==> src/rtl/struct74_pkg.sv <==
// Shared constants and types for the struct74 register parts.
// The mode encoding is common to every univ_shreg channel.
package struct74_pkg;

  typedef logic [1:0] shreg_mode_t;

  localparam shreg_mode_t MODE_HOLD = 2'b00;
  localparam shreg_mode_t MODE_SHUP = 2'b01;
  localparam shreg_mode_t MODE_SHDN = 2'b10;
  localparam shreg_mode_t MODE_LOAD = 2'b11;

endpackage

==> src/rtl/univ_shreg_chan.sv <==
// One WIDTH-bit universal shift register lane with synchronous preset/clear.
// Preset beats clear, and both beat the selected mode.
module univ_shreg_chan
  import struct74_pkg::*;
#(
  parameter int WIDTH = 4
) (
  input  logic             clk,
  input  logic             rst,
  input  logic             preset_n,
  input  logic             clear_n,
  input  shreg_mode_t      mode,
  input  logic             su_in,
  input  logic             sd_in,
  input  logic [WIDTH-1:0] d,
  output logic [WIDTH-1:0] q,
  output logic [WIDTH-1:0] qn,
  output logic             su_out,
  output logic             sd_out
);

  always_ff @(posedge clk) begin
    if (rst) begin
      q <= '0;
    end else if (!preset_n) begin
      q <= '1;
    end else if (!clear_n) begin
      q <= '0;
    end else begin
      case (mode)
        MODE_SHUP: q <= {q[WIDTH-2:0], su_in};
        MODE_SHDN: q <= {sd_in, q[WIDTH-1:1]};
        MODE_LOAD: q <= d;
        default:   q <= q;
      endcase
    end
  end

  // Serial outputs come straight off the register so cascades never form a loop.
  assign qn     = ~q;
  assign su_out = q[WIDTH-1];
  assign sd_out = q[0];

endmodule

==> src/rtl/univ_shreg.sv <==
// Multi-channel universal shift register; each lane is an independent
// univ_shreg_chan fed from slices of the flattened buses.
module univ_shreg
  import struct74_pkg::*;
#(
  parameter int WIDTH    = 4,
  parameter int CHANNELS = 2
) (
  input  logic                      clk,
  input  logic                      rst,
  input  logic [CHANNELS-1:0]       preset_n,
  input  logic [CHANNELS-1:0]       clear_n,
  input  logic [2*CHANNELS-1:0]     mode,
  input  logic [CHANNELS-1:0]       su_in,
  input  logic [CHANNELS-1:0]       sd_in,
  input  logic [WIDTH*CHANNELS-1:0] d,
  output logic [WIDTH*CHANNELS-1:0] q,
  output logic [WIDTH*CHANNELS-1:0] qn,
  output logic [CHANNELS-1:0]       su_out,
  output logic [CHANNELS-1:0]       sd_out
);

  for (genvar c = 0; c < CHANNELS; c++) begin : g_chan
    univ_shreg_chan #(
      .WIDTH(WIDTH)
    ) u_chan (
      .clk      (clk),
      .rst      (rst),
      .preset_n (preset_n[c]),
      .clear_n  (clear_n[c]),
      .mode     (shreg_mode_t'(mode[2*c +: 2])),
      .su_in    (su_in[c]),
      .sd_in    (sd_in[c]),
      .d        (d[c*WIDTH +: WIDTH]),
      .q        (q[c*WIDTH +: WIDTH]),
      .qn       (qn[c*WIDTH +: WIDTH]),
      .su_out   (su_out[c]),
      .sd_out   (sd_out[c])
    );
  end

endmodule
==> config.mk <==
export PLATFORM = ihp-sg13g2
export DESIGN_NAME = univ_shreg
export DESIGN_NICKNAME = d
export VERILOG_FILES = /design/src/rtl/struct74_pkg.sv /design/src/rtl/univ_shreg_chan.sv /design/src/rtl/univ_shreg.sv
export SDC_FILE = /design/constraint.sdc
export NUM_CORES = 1
export LEC_CHECK = 0
export BUFFER_PORTS_ARGS = -buffer_cell sg13g2_buf_2
export CAP_MARGIN = 10
export CORE_AREA = 20 20 83 86
export DETAILED_ROUTE_END_ITERATION = 10
export DIE_AREA = 0 0 103 106
export SLEW_MARGIN = 20
export SYNTH_ARGS = -nofsm -noshare
export SYNTH_HDL_FRONTEND = slang
export SYNTH_SLANG_ARGS = --single-unit
==> constraint.sdc <==
create_clock -name clk -period 0.8 [get_ports clk]
set_input_delay 0.12 -clock clk [delete_from_list [all_inputs] [get_ports clk]]
set_output_delay 0.12 -clock clk [all_outputs]
set_load 0.02 [all_outputs]
==> results of run 1 <==
[Yosys cell counts]
| cell type | instances |
|---|---|
| and2_1 | 2 |
| nor3_1 | 4 |
| o21ai_1 | 4 |
| nor2b_1 | 6 |
| nand3b_1 | 2 |
| nand2b_1 | 8 |
| a21o_1 | 2 |
| mux2_2 | 4 |
| buf_1 | 8 |
| nand2_1 | 2 |
| mux2_1 | 4 |
| inv_1 | 10 |
| buf_16 | 2 |
| tiehi | 1 |
| nor2_1 | 8 |
| nor4_1 | 4 |
| dfrbpq_1 | 8 |
| a221oi_1 | 4 |
[stage by stage]
stage / util, % / power, mW / std cells / setup WS (ns) / area [um2]
2_1_floorplan: - / 0.778 / 90 / 0.0355 / 1250
3_5_place_dp: 39.6 / 0.877 / 124 / 0.0570 / 1490
6_report: 40.3 / 1.03 / 127 / 0.108 / 1520
4_1_cts: 40.3 / 1.03 / 127 / 0.103 / 1520
5_1_grt: 40.3 / 1.07 / 127 / 0.0324 / 1520
3_3_place_gp: 39.6 / 0.874 / 124 / 0.0631 / 1490
[report_power, final]
group,switching (mW),internal (mW)
clock,0.0847,0.0741
combinational,0.140,0.131
sequential,0.0219,0.574
[area by class of cell]
cell class | instances | area (um2)
clock buffers | 3 | 27.2
tie cells | 8 | 58.1
multi-input cells | 54 | 595
flip-flops and latches | 8 | 392
fillers | 258 | 2250
inverters | 10 | 54.4
repair buffers | 44 | 394
[critical path, stage by stage, from the launching register on]
cell and delay (ns):
dfrbpq_1 0.25, nor2b_1 0.05, mux2_2 0.13, a221oi_1 0.12
[metal layers]
metal	global-route usage (%)	routed length, um	vias to the layer above
Metal2	12.1	1950	272
Metal5	0	0	-
Metal4	0	19	0
Metal3	4.87	1060	7
Metal1	-	-	357
[path summary, 6_finish.rpt]
check / start / endpoint / slack (ns) / cells after the start
max: g_chan[1].u_chan.q[2] / g_chan[1].u_chan.q[2] / 0.11 / 3
min: su_in[1] / g_chan[1].u_chan.q[0] / 0.15 / 3
max reg2reg: g_chan[1].u_chan.q[2] / g_chan[1].u_chan.q[2] / 0.11 / 3
min reg2reg: g_chan[0].u_chan.q[2] / g_chan[0].u_chan.q[3] / 0.37 / 2
[cell families (layout without fill, tap and decap cells)]
logic type / Yosys count / count (layout)
multiplexers: 8 / 8
other: 1 / 8
flip-flops: 8 / 8
AND/OR/NAND/NOR: 36 / 36
AO/OA/AOI/OAI: 10 / 10
buffers and inverters: 20 / 57
==> summary.txt, run 1 <==
Outcome
  • Status: finished clean

Synthesis
  • Syn avg cell area: between 10 and 15 um2
  • Post-synth top area cell: dfrbpq_1
  • Simple-gate share of the synthesized area: between 20 and 30%
  • Share of synthesized area occupied by flip-flops and latches: roughly a third
  • Main combinational cell family by area after synthesis: simple AND/OR/NAND/NOR gates
  • Mapped Area: about 1200 um2
  • Distinct cells, synth: 18
  • Top-area cell type share of the netlist area: 32.7%
  • Compound-cell area share of the yosys netlist: about a tenth
  • Mux cell area share after synthesis: between 10% and 20%
  • Gate Count Post-Synth: 83
  • Synth warn: 1
  • Seq cells post-synth: 8
  • Xor/xnor cell area share of the yosys netlist: 0%
  • Ranking of synthesized cells by area: dfrbpq_1, buf_16, mux2_2

Layout
  • # diodes: 0
  • Leading cell type in the layout, fill and taps excluded: buf_2
  • Syn-to-layout area delta: 27.0%
  • Fin nets: around 150
  • Reg with most FFs: g_chan.u_chan.q
  • Largest registers: g_chan.u_chan.q: 8 flops
  • Share of layout cells above drive strength 1: between 30% and 40%
  • Max reg flops: 8
  • Most frequent cells in the layout: buf_2, inv_1

Detailed routing
  • Drt total wl: a little over 3000 um
  • Antenna Violating Nets Remaining: 0
  • Vias per cell: ~5
  • Detailed-route via count: ~640
  • WL/cell: between 20 and 25 um
  • DR iter-0 viols: 16
  • Router iterations before antenna repair: 4
  • DRC Markers: 0

Floorplanning
  • Num rows: 16
  • Die X: ~100 um
  • Die height: between 100 and 150 um
  • # IOs: 42
  • Die Area: ~11000 um2
  • Starting density of the core: a little under a third
  • Core area: between 3000 and 4000 um2
  • Tapcells: 0

Clocking
  • Skew-Pair Late Insertion Delay: around 0.15 ns
  • Clock transition at the registers of the reported paths: 0.05 ns
  • # H-tree levels: 1
  • Post-CTS setup buffers: 0
  • Clock tree buffer depth: 2
  • Clock sinks: 8
  • Clock buffer count from CTS: 3
  • Root buf cell: buf_2
  • PostCTS Resize Cnt: 0
  • CTS tree: built
  • Cts-stage hold buffer count: 0

Setup path
  • Path type of the worst setup path: register to register
  • Worst Setup Start Kind: register
  • WP data required: a little over 0.8 ns
  • Critical path endpoint category: register
  • WP data arrival: ~0.71 ns
  • Largest fanout on the critical path: 5

Placement
  • Post-DP HPWL: between 2000 and 3000 um
  • Number of port buffers: 41
  • GPL Wtd Cong: slightly below 0.5

STA
  • RSZ-0062 raised after global routing: no
  • # setup viols final: 0
  • Max-fanout violation count: 0
  • Slew @ Worst Pin: roughly 0.12 ns
  • Pins over their slew limit: 0
  • Skew final: roughly 0.000056 ns
  • Hold WS: ~0.15 ns
  • Setup Total Neg Slack: 0 ns
  • Final Hold Fails: 0
  • FMAX: about 1.4 GHz
  • Slew margin rel.: between 90% and 100%
  • Period minus WS final: between 0.6 and 0.7 ns
  • Final worst-path cycle share: between 80% and 90%

GRT
  • Vias in the first global route: roughly 680
  • Grt ovf: 0
  • GR Util All Layers: slightly below 4%
  • Largest net degree at the start of global routing: 9
  • First-pass GRT wire length: about 4600 um
  • Initial antenna violation count: 0

Flow run
  • Max Cap Viol: 0

Min path
  • Worst Hold Class: input port to register

Power
  • VDD IR max: between 1.5 and 2 mV
  • Leak pwr: ~140 nW
  • PD cells: between 600 and 700 nW/um2
No activity file was read; power rests on OpenSTA's default activity.
==> run 2, diff against run 1 <==
--- a/config.mk
+++ b/config.mk
@@ -13,4 +13,5 @@
 export SLEW_MARGIN = 20
 export SYNTH_ARGS = -nofsm -noshare
 export SYNTH_HDL_FRONTEND = slang
+export SYNTH_HIERARCHICAL = 1
 export SYNTH_SLANG_ARGS = --single-unit
==> summary.txt, run 2 <==
Outcome
  • Status: finished clean

STA
  • Slew @ Worst Pin: 0.141 ns (+0.0188 ns)
  • Slew margin rel.: 94.4% (-0.75 points)
  • Pins over their slew limit: 0 (unchanged)
  • Setup Total Neg Slack: 0 ns (unchanged)
  • Period minus WS final: 0.697 ns (+0.00567 ns)
  • RSZ-0062 raised after global routing: no
  • Final Hold Fails: 0 (unchanged)
  • Max-fanout violation count: 0 (unchanged)
  • Final worst-path cycle share: 87.2% (+0.71 points)
  • FMAX: 1.43 GHz (-0.81%)
  • Skew final: 0.0000842 ns (+0.0000280 ns)
  • # setup viols final: 0 (unchanged)

Layout
  • Reg with most FFs: g_chan.u_chan/q
  • Most frequent cells in the layout: buf_2, inv_1
  • Fin nets: 150 (-0.66%)
  • Share of layout cells above drive strength 1: 38.1% (+0.30 points)
  • Leading cell type in the layout, fill and taps excluded: buf_2
  • Syn-to-layout area delta: 28.7%
  • # diodes: 0 (unchanged)
  • Finished Layout Cells: 126 (-0.79%)
  • Largest registers: g_chan.u_chan/q: 8 flops
  • Max reg flops: 8 (unchanged)
  • Fillers: 263 (+1.9%)

Min path
  • Hold path start: su_in[0]
  • Worst Hold Class: input port to register

Setup path
  • Reg2Reg Depth: 3 (unchanged)
  • CP endpoint: g_chan[0].u_chan/q[3]
  • Crit path launch: g_chan[0].u_chan/q[3]
  • Critical Path Stages: 3 (unchanged)
  • Largest fanout on the critical path: 5 (unchanged)
  • Crit-path cells: nor2b_1, mux2_2, a221oi_1
  • Path type of the worst setup path: register to register
  • Critical path endpoint category: register
  • R2R Path End: g_chan[0].u_chan/q[3]
  • CP Buf/Inv Count: 0 (unchanged)
  • Reg2reg start: g_chan[0].u_chan/q[3]
  • R2r setup slk: 0.10 ns (about the same)
  • Crit path max-delay family: flip-flops
  • Largest stage delay on the critical path: 0.23 ns (-0.02 ns)
  • Slowest cell on the critical path: dfrbpq_1
  • WP data arrival: 0.71 ns (about the same)
  • Worst Setup Start Kind: register
  • WP data required: 0.82 ns (about the same)

Flow run
  • Max Cap Viol: 0 (unchanged)

GRT
  • Metal4 GRT Util: 0% (unchanged)
  • Largest net degree at the start of global routing: 9 (unchanged)
  • Metal3 usage: 5.40% (+0.53 points)
  • Grt ovf: 0 (unchanged)
  • GR Util All Layers: 3.69% (-0.28 points)
  • Vias in the first global route: 670 (-1.0%)
  • Global Route Metal2 Usage: 10.1% (-2.1 points)
  • Initial antenna violation count: 0 (unchanged)
  • Layer with the highest usage: Metal2
  • First-pass GRT wire length: 4360 um (-5.6%)

Clocking
  • CTS tree: built
  • Cts-stage hold buffer count: 0 (unchanged)
  • Skew-Pair Late Insertion Delay: 0.16 ns (about the same)
  • Clock sinks: 8 (unchanged)
  • PostCTS Resize Cnt: 0 (unchanged)
  • Clock transition at the registers of the reported paths: 0.06 ns (about the same)
  • Clock tree buffer depth: 2 (unchanged)
  • Clock buffer count from CTS: 3 (unchanged)
  • Post-CTS setup buffers: 0 (unchanged)
  • # H-tree levels: 1 (unchanged)
  • Root buf cell: buf_2

Power
  • Total power draw: 1.03 mW (about the same)
  • Sw Ratio: 24.1% (+0.049 points)
  • Clock power frac: 16.0% (+0.5 points)
  • Flop pwr share: 58.1% (about the same)
  • Leak pwr: 145 nW (about the same)
  • PD cells: 678 nW/um2 (+0.40%)
  • Net Sw Power: 247 uW (+0.12%)
  • Internal power: 778 uW (-0.14%)
  • VDD IR max: 3.40 mV (+100%)
  • Combinational share of power: 25.9% (-0.5 points)

Floorplanning
  • Tapcells: 0 (unchanged)
  • Die height: 106 um (unchanged)
  • Num rows: 16 (unchanged)
  • Die Area: 10900 um2 (unchanged)
  • Die X: 103 um (unchanged)
  • # IOs: 42 (unchanged)
  • Starting density of the core: 31.2% (-0.58 points)
  • Core area: 3770 um2 (unchanged)

Synthesis
  • Synth warn: 5 (+4)
  • Post-synth top area cell: dfrbpq_1
  • Syn avg cell area: 14.7 um2 (+1.9%)
  • Share of synthesized area occupied by flip-flops and latches: 33.3% (+0.61 points)
  • Mapped Area: 1180 um2 (-1.8%)
  • Seq cells post-synth: 8 (unchanged)
  • Ranking of synthesized cells by area: dfrbpq_1, buf_16, mux2_2
  • Commonest cells post-synth: inv_1, dfrbpq_1, nand2b_1, nor2_1, nor2b_1
  • Top-area cell type share of the netlist area: 33.3% (+0.61 points)
  • Distinct cells, synth: 18 (unchanged)
  • Synth Flop Type: dfrbpq_1
  • Gate Count Post-Synth: 80 (-3.6%)
  • Most common cell in the netlist: inv_1

Detailed routing
  • Drt total wl: 2900 um (-4.3%)
  • Wire length on Metal2: 1700 um (-13%)
  • DR WL Metal4: 21 um (+11%)
  • Antenna Violating Nets Remaining: 0 (unchanged)
  • DR iter-0 viols: 24 (+8)
  • Metal3 wire len: 1180 um (+11%)
  • Detailed-route via count: 626 (-1.6%)
  • Vias per cell: 4.97 (-0.79%)
  • WL/cell: 23.0 um (-3.5%)
  • Router iterations before antenna repair: 4 (unchanged)
  • DRC Markers: 0 (unchanged)

Placement
  • Number of port buffers: 41 (unchanged)
  • GPL Wtd Cong: 0.523 (+6.2%)
  • Dpl cells: 123 (-0.81%)
  • Post-DP HPWL: 2520 um (-6.3%)
[run 2: cell types whose count changed in the layout (fill, tap and decap cells not counted)]
cell and change:
buf_1 -1
[run 2: worst min-delay path by stage]
stage / endpoint / slack [ns] / cells after the start
final: g_chan[0].u_chan/q[0] / 0.15 / 3
after floorplan: g_chan[0].u_chan/q[0] / 0.24 / 2
after CTS: g_chan[0].u_chan/q[0] / 0.15 / 3
after global placement: g_chan[1].u_chan/q[0] / 0.32 / 3
after detailed placement: g_chan[1].u_chan/q[0] / 0.32 / 3
after global routing: g_chan[1].u_chan/q[0] / 0.15 / 3
[run 2: cells by family after synthesis]
kind of cell,synth area share (%)
simple gates,27.5
mux,13.0
compound gates,10.2
buf+inv,14.8
flops,33.3
other cells,1.23
[run 2: worst reg2reg max path, stage by stage, from the launching register on]
cell	delay, ns
dfrbpq_1	0.23
nor2b_1	0.05
mux2_2	0.13
a221oi_1	0.14
[run 2: layer usage]
| metal | vias up | share of wire [%] |
|---|---|---|
| Metal1 | 355 | - |
| Metal5 | - | 0 |
| Metal4 | 0 | 0.72 |
| Metal2 | 261 | 59 |
| Metal3 | 10 | 41 |
[run 2: stage by stage]
stage,utilization [%],worst slack [ns],hold WS (ns),cell area (um2)
after floorplan,-,0.0355,0.240,1220
after global placement,39.4,0.0882,0.316,1490
after detailed placement,39.4,0.0548,0.316,1490
after CTS,40.1,0.0909,0.149,1510
after global routing,40.1,0.0405,0.147,1510
final,40.1,0.103,0.152,1510
[run 2: final cells by class]
cell class | instances | area, um2 | area share [%]
Multi-Input combinational cell | 54 | 595 | 39.3
Timing Repair Buffer | 43 | 386 | 25.5
Inverter | 10 | 54.4 | 3.60
Sequential cell | 8 | 392 | 25.9
Clock buffer | 3 | 27.2 | 1.80
Tie cell | 8 | 58.1 | 3.84
[run 2: power groups by stage]
stage                     Sequential [mW]  Combinational, mW  Clock, mW
after detailed placement            0.604              0.269          0
after CTS                           0.596              0.270      0.176
after global routing                0.600              0.289      0.190
after global placement              0.603              0.267          0
after floorplan                     0.616              0.156          0
final                               0.596              0.265      0.165
==> run 3, diff against run 2 <==
--- a/config.mk
+++ b/config.mk
@@ -5,6 +5,7 @@
 export SDC_FILE = /design/constraint.sdc
 export NUM_CORES = 1
 export LEC_CHECK = 0
+export ABC_AREA = 1
 export BUFFER_PORTS_ARGS = -buffer_cell sg13g2_buf_2
 export CAP_MARGIN = 10
 export CORE_AREA = 20 20 83 86
==> summary.txt, run 3 <==
Power
  • Leak pwr: 147 nW (+1.5%)
  • PD cells: 650 nW/um2 (-4.1%)
  • VDD IR max: 2.50 mV (-26%)

Layout
  • Max reg flops: 8 (unchanged)
  • Fin nets: 166 (+11%)
  • Share of layout cells above drive strength 1: 32.4% (-5.7 points)
  • Most frequent cells in the layout: buf_2, nand3_1, nand2_1
  • Leading cell type in the layout, fill and taps excluded: buf_2
  • Reg area: 392 um2 (unchanged)
  • # diodes: 0 (unchanged)
  • Largest registers: g_chan.u_chan/q: 8 flops
  • Syn-to-layout area delta: 37.4%
  • Reg with most FFs: g_chan.u_chan/q
  • Finished Cell Area: 1510 um2 (-0.48%)
  • Fillers: 260 (-1.1%)
  • Multi-input gate area: 537 um2 (-9.8%)

Placement
  • Number of port buffers: 41 (unchanged)
  • Placed standard-cell area: 1480 um2 (-0.49%)
  • GPL Wtd Cong: 0.468 (-10%)
  • Post-DP HPWL: 2650 um (+5.2%)

Clocking
  • Cts-stage hold buffer count: 0 (unchanged)
  • Post-CTS setup buffers: 0 (unchanged)
  • Clock transition at the registers of the reported paths: 0.05 ns (about the same)
  • Clock buffer count from CTS: 3 (unchanged)
  • # H-tree levels: 1 (unchanged)
  • PostCTS Resize Cnt: 0 (unchanged)
  • Skew-Pair Late Insertion Delay: 0.15 ns (about the same)
  • Clock sinks: 8 (unchanged)
  • Root buf cell: buf_2
  • CTS tree: built
  • Clock tree buffer depth: 2 (unchanged)

Synthesis
  • Simple-gate share of the synthesized area: 35.8% (+8.3 points)
  • Synth warn: 5 (unchanged)
  • Synth Flop Type: dfrbpq_1
  • Share of synthesized area occupied by flip-flops and latches: 35.8% (+2.4 points)
  • Compound-cell area share of the yosys netlist: 13.2% (+3.1 points)
  • Top-area cell type share of the netlist area: 35.8% (+2.4 points)
  • Main combinational cell family by area after synthesis: simple AND/OR/NAND/NOR gates
  • Post-synth top area cell: dfrbpq_1
  • Xor/xnor cell area share of the yosys netlist: 0% (unchanged)
  • Mapped Area: 1100 um2 (-6.8%)
  • Ranking of synthesized cells by area: dfrbpq_1, nand3_1, nand2_1
  • Gate Count Post-Synth: 92 (+15%)
  • Mux cell area share after synthesis: 0% (-13 points)
  • Syn avg cell area: 11.9 um2 (-19%)
  • Seq cells post-synth: 8 (unchanged)
  • Distinct cells, synth: 11 (-7)
  • Commonest cells post-synth: nand3_1, nand2_1, inv_1
  • Most common cell in the netlist: nand3_1

Min path
  • Worst Hold Class: input port to register

GRT
  • First-pass GRT wire length: 4410 um (+1.1%)
  • Grt ovf: 0 (unchanged)
  • GR Util All Layers: 3.87% (+0.18 points)
  • Initial antenna violation count: 0 (unchanged)
  • Largest net degree at the start of global routing: 8 (-1)
  • Vias in the first global route: 666 (-0.60%)

STA
  • Skew final: 0.00422 ns (+0.00413 ns)
  • FMAX: 1.52 GHz (+5.8%)
  • Pins over their slew limit: 0 (unchanged)
  • RSZ-0062 raised after global routing: no
  • Setup Total Neg Slack: 0 ns (unchanged)
  • Period minus WS final: 0.659 ns (-0.0380 ns)
  • Final worst-path cycle share: 82.4% (-4.8 points)
  • Final Hold Fails: 0 (unchanged)
  • Max-fanout violation count: 0 (unchanged)
  • Slew margin rel.: 95.3% (+0.96 points)
  • # setup viols final: 0 (unchanged)
  • Slew @ Worst Pin: 0.117 ns (-0.0240 ns)

Setup path
  • WP data arrival: 0.54 ns (-0.17 ns)
  • Path type of the worst setup path: register to primary output
  • Critical path endpoint category: primary output
  • Largest fanout on the critical path: 5 (unchanged)
  • WP data required: 0.68 ns (-0.14 ns)
  • Worst Setup Start Kind: register

Floorplanning
  • Num rows: 16 (unchanged)
  • # IOs: 42 (unchanged)
  • Die Area: 10900 um2 (unchanged)
  • Die height: 106 um (unchanged)
  • Tapcells: 0 (unchanged)
  • Starting density of the core: 29.0% (-2.1 points)
  • Core area: 3770 um2 (unchanged)
  • Die X: 103 um (unchanged)

Detailed routing
  • WL/cell: 21.3 um (-7.6%)
  • Detailed-route via count: 681 (+8.8%)
  • Antenna Violating Nets Remaining: 0 (unchanged)
  • Vias per cell: 4.80 (-3.5%)
  • Drt total wl: 3020 um (+4.1%)
  • DR iter-0 viols: 31 (+29%)
  • Router iterations before antenna repair: 4 (unchanged)
  • DRC Markers: 0 (unchanged)

Flow run
  • Max Cap Viol: 0 (unchanged)

Outcome
  • Status: finished clean
==> run 3: metrics by stage <==
step           total power [mW]  hold slack [ns]  util (%)  instances  setup slack (ns)
6_report                  0.978            0.166      39.9        142             0.141
5_1_grt                    1.03            0.164      39.9        142            0.0655
4_1_cts                   0.990            0.162      39.9        142             0.125
3_5_place_dp              0.833            0.325      39.2        139            0.0499
3_3_place_gp              0.829            0.322      39.2        139            0.0754
2_1_floorplan             0.725            0.225         -         98             0.108
==> run 3: worst max-delay path, stage by stage, from the launching register on <==
cell,delay [ns]
dfrbpq_1,0.23
inv_1,0.06
buf_2,0.10
==> run 3: metal layers <==
metal / GRT usage [%] / wire [um] / vias up
Metal1: - / - / 397
Metal2: 12.2 / 2130 / 278
Metal3: 4.48 / 873 / 6
Metal4: 0 / 14 / 0
Metal5: 0 / 0 / -
==> run 3: final cells by class <==
type / count / share of cell area (%)
Clock buffer: 3 / 1.81
Inverter: 14 / 5.06
Multi-Input combinational cell: 62 / 35.7
Sequential cell: 8 / 26.0
Tie cell: 8 / 3.86
Timing Repair Buffer: 47 / 27.6
==> run 3: final timing paths <==
| check | slack, ns | cells after the start | to | start |
|---|---|---|---|---|
| worst max-delay path | 0.14 | 2 | qn[1] | g_chan[0].u_chan/q[1] |
| worst min-delay path | 0.17 | 3 | g_chan[1].u_chan/q[1] | clear_n[1] |
| worst max register to register | 0.15 | 4 | g_chan[0].u_chan/q[2] | g_chan[0].u_chan/q[3] |
| worst min register to register | 0.37 | 2 | g_chan[1].u_chan/q[0] | g_chan[1].u_chan/q[0] |
==> run 3: cells by family (layout without fill, tap and decap cells) <==
kind of cell,Yosys count,count (layout)
compound gates,16,16
buf+inv,20,64
flops,8,8
other cells,2,8
simple gates,46,46
==> run 3: power breakdown <==
part	switching (mW)	internal, mW
Sequential	0.0237	0.571
Clock	0.0806	0.0740
Combinational	0.133	0.0963
Total	0.237	0.741
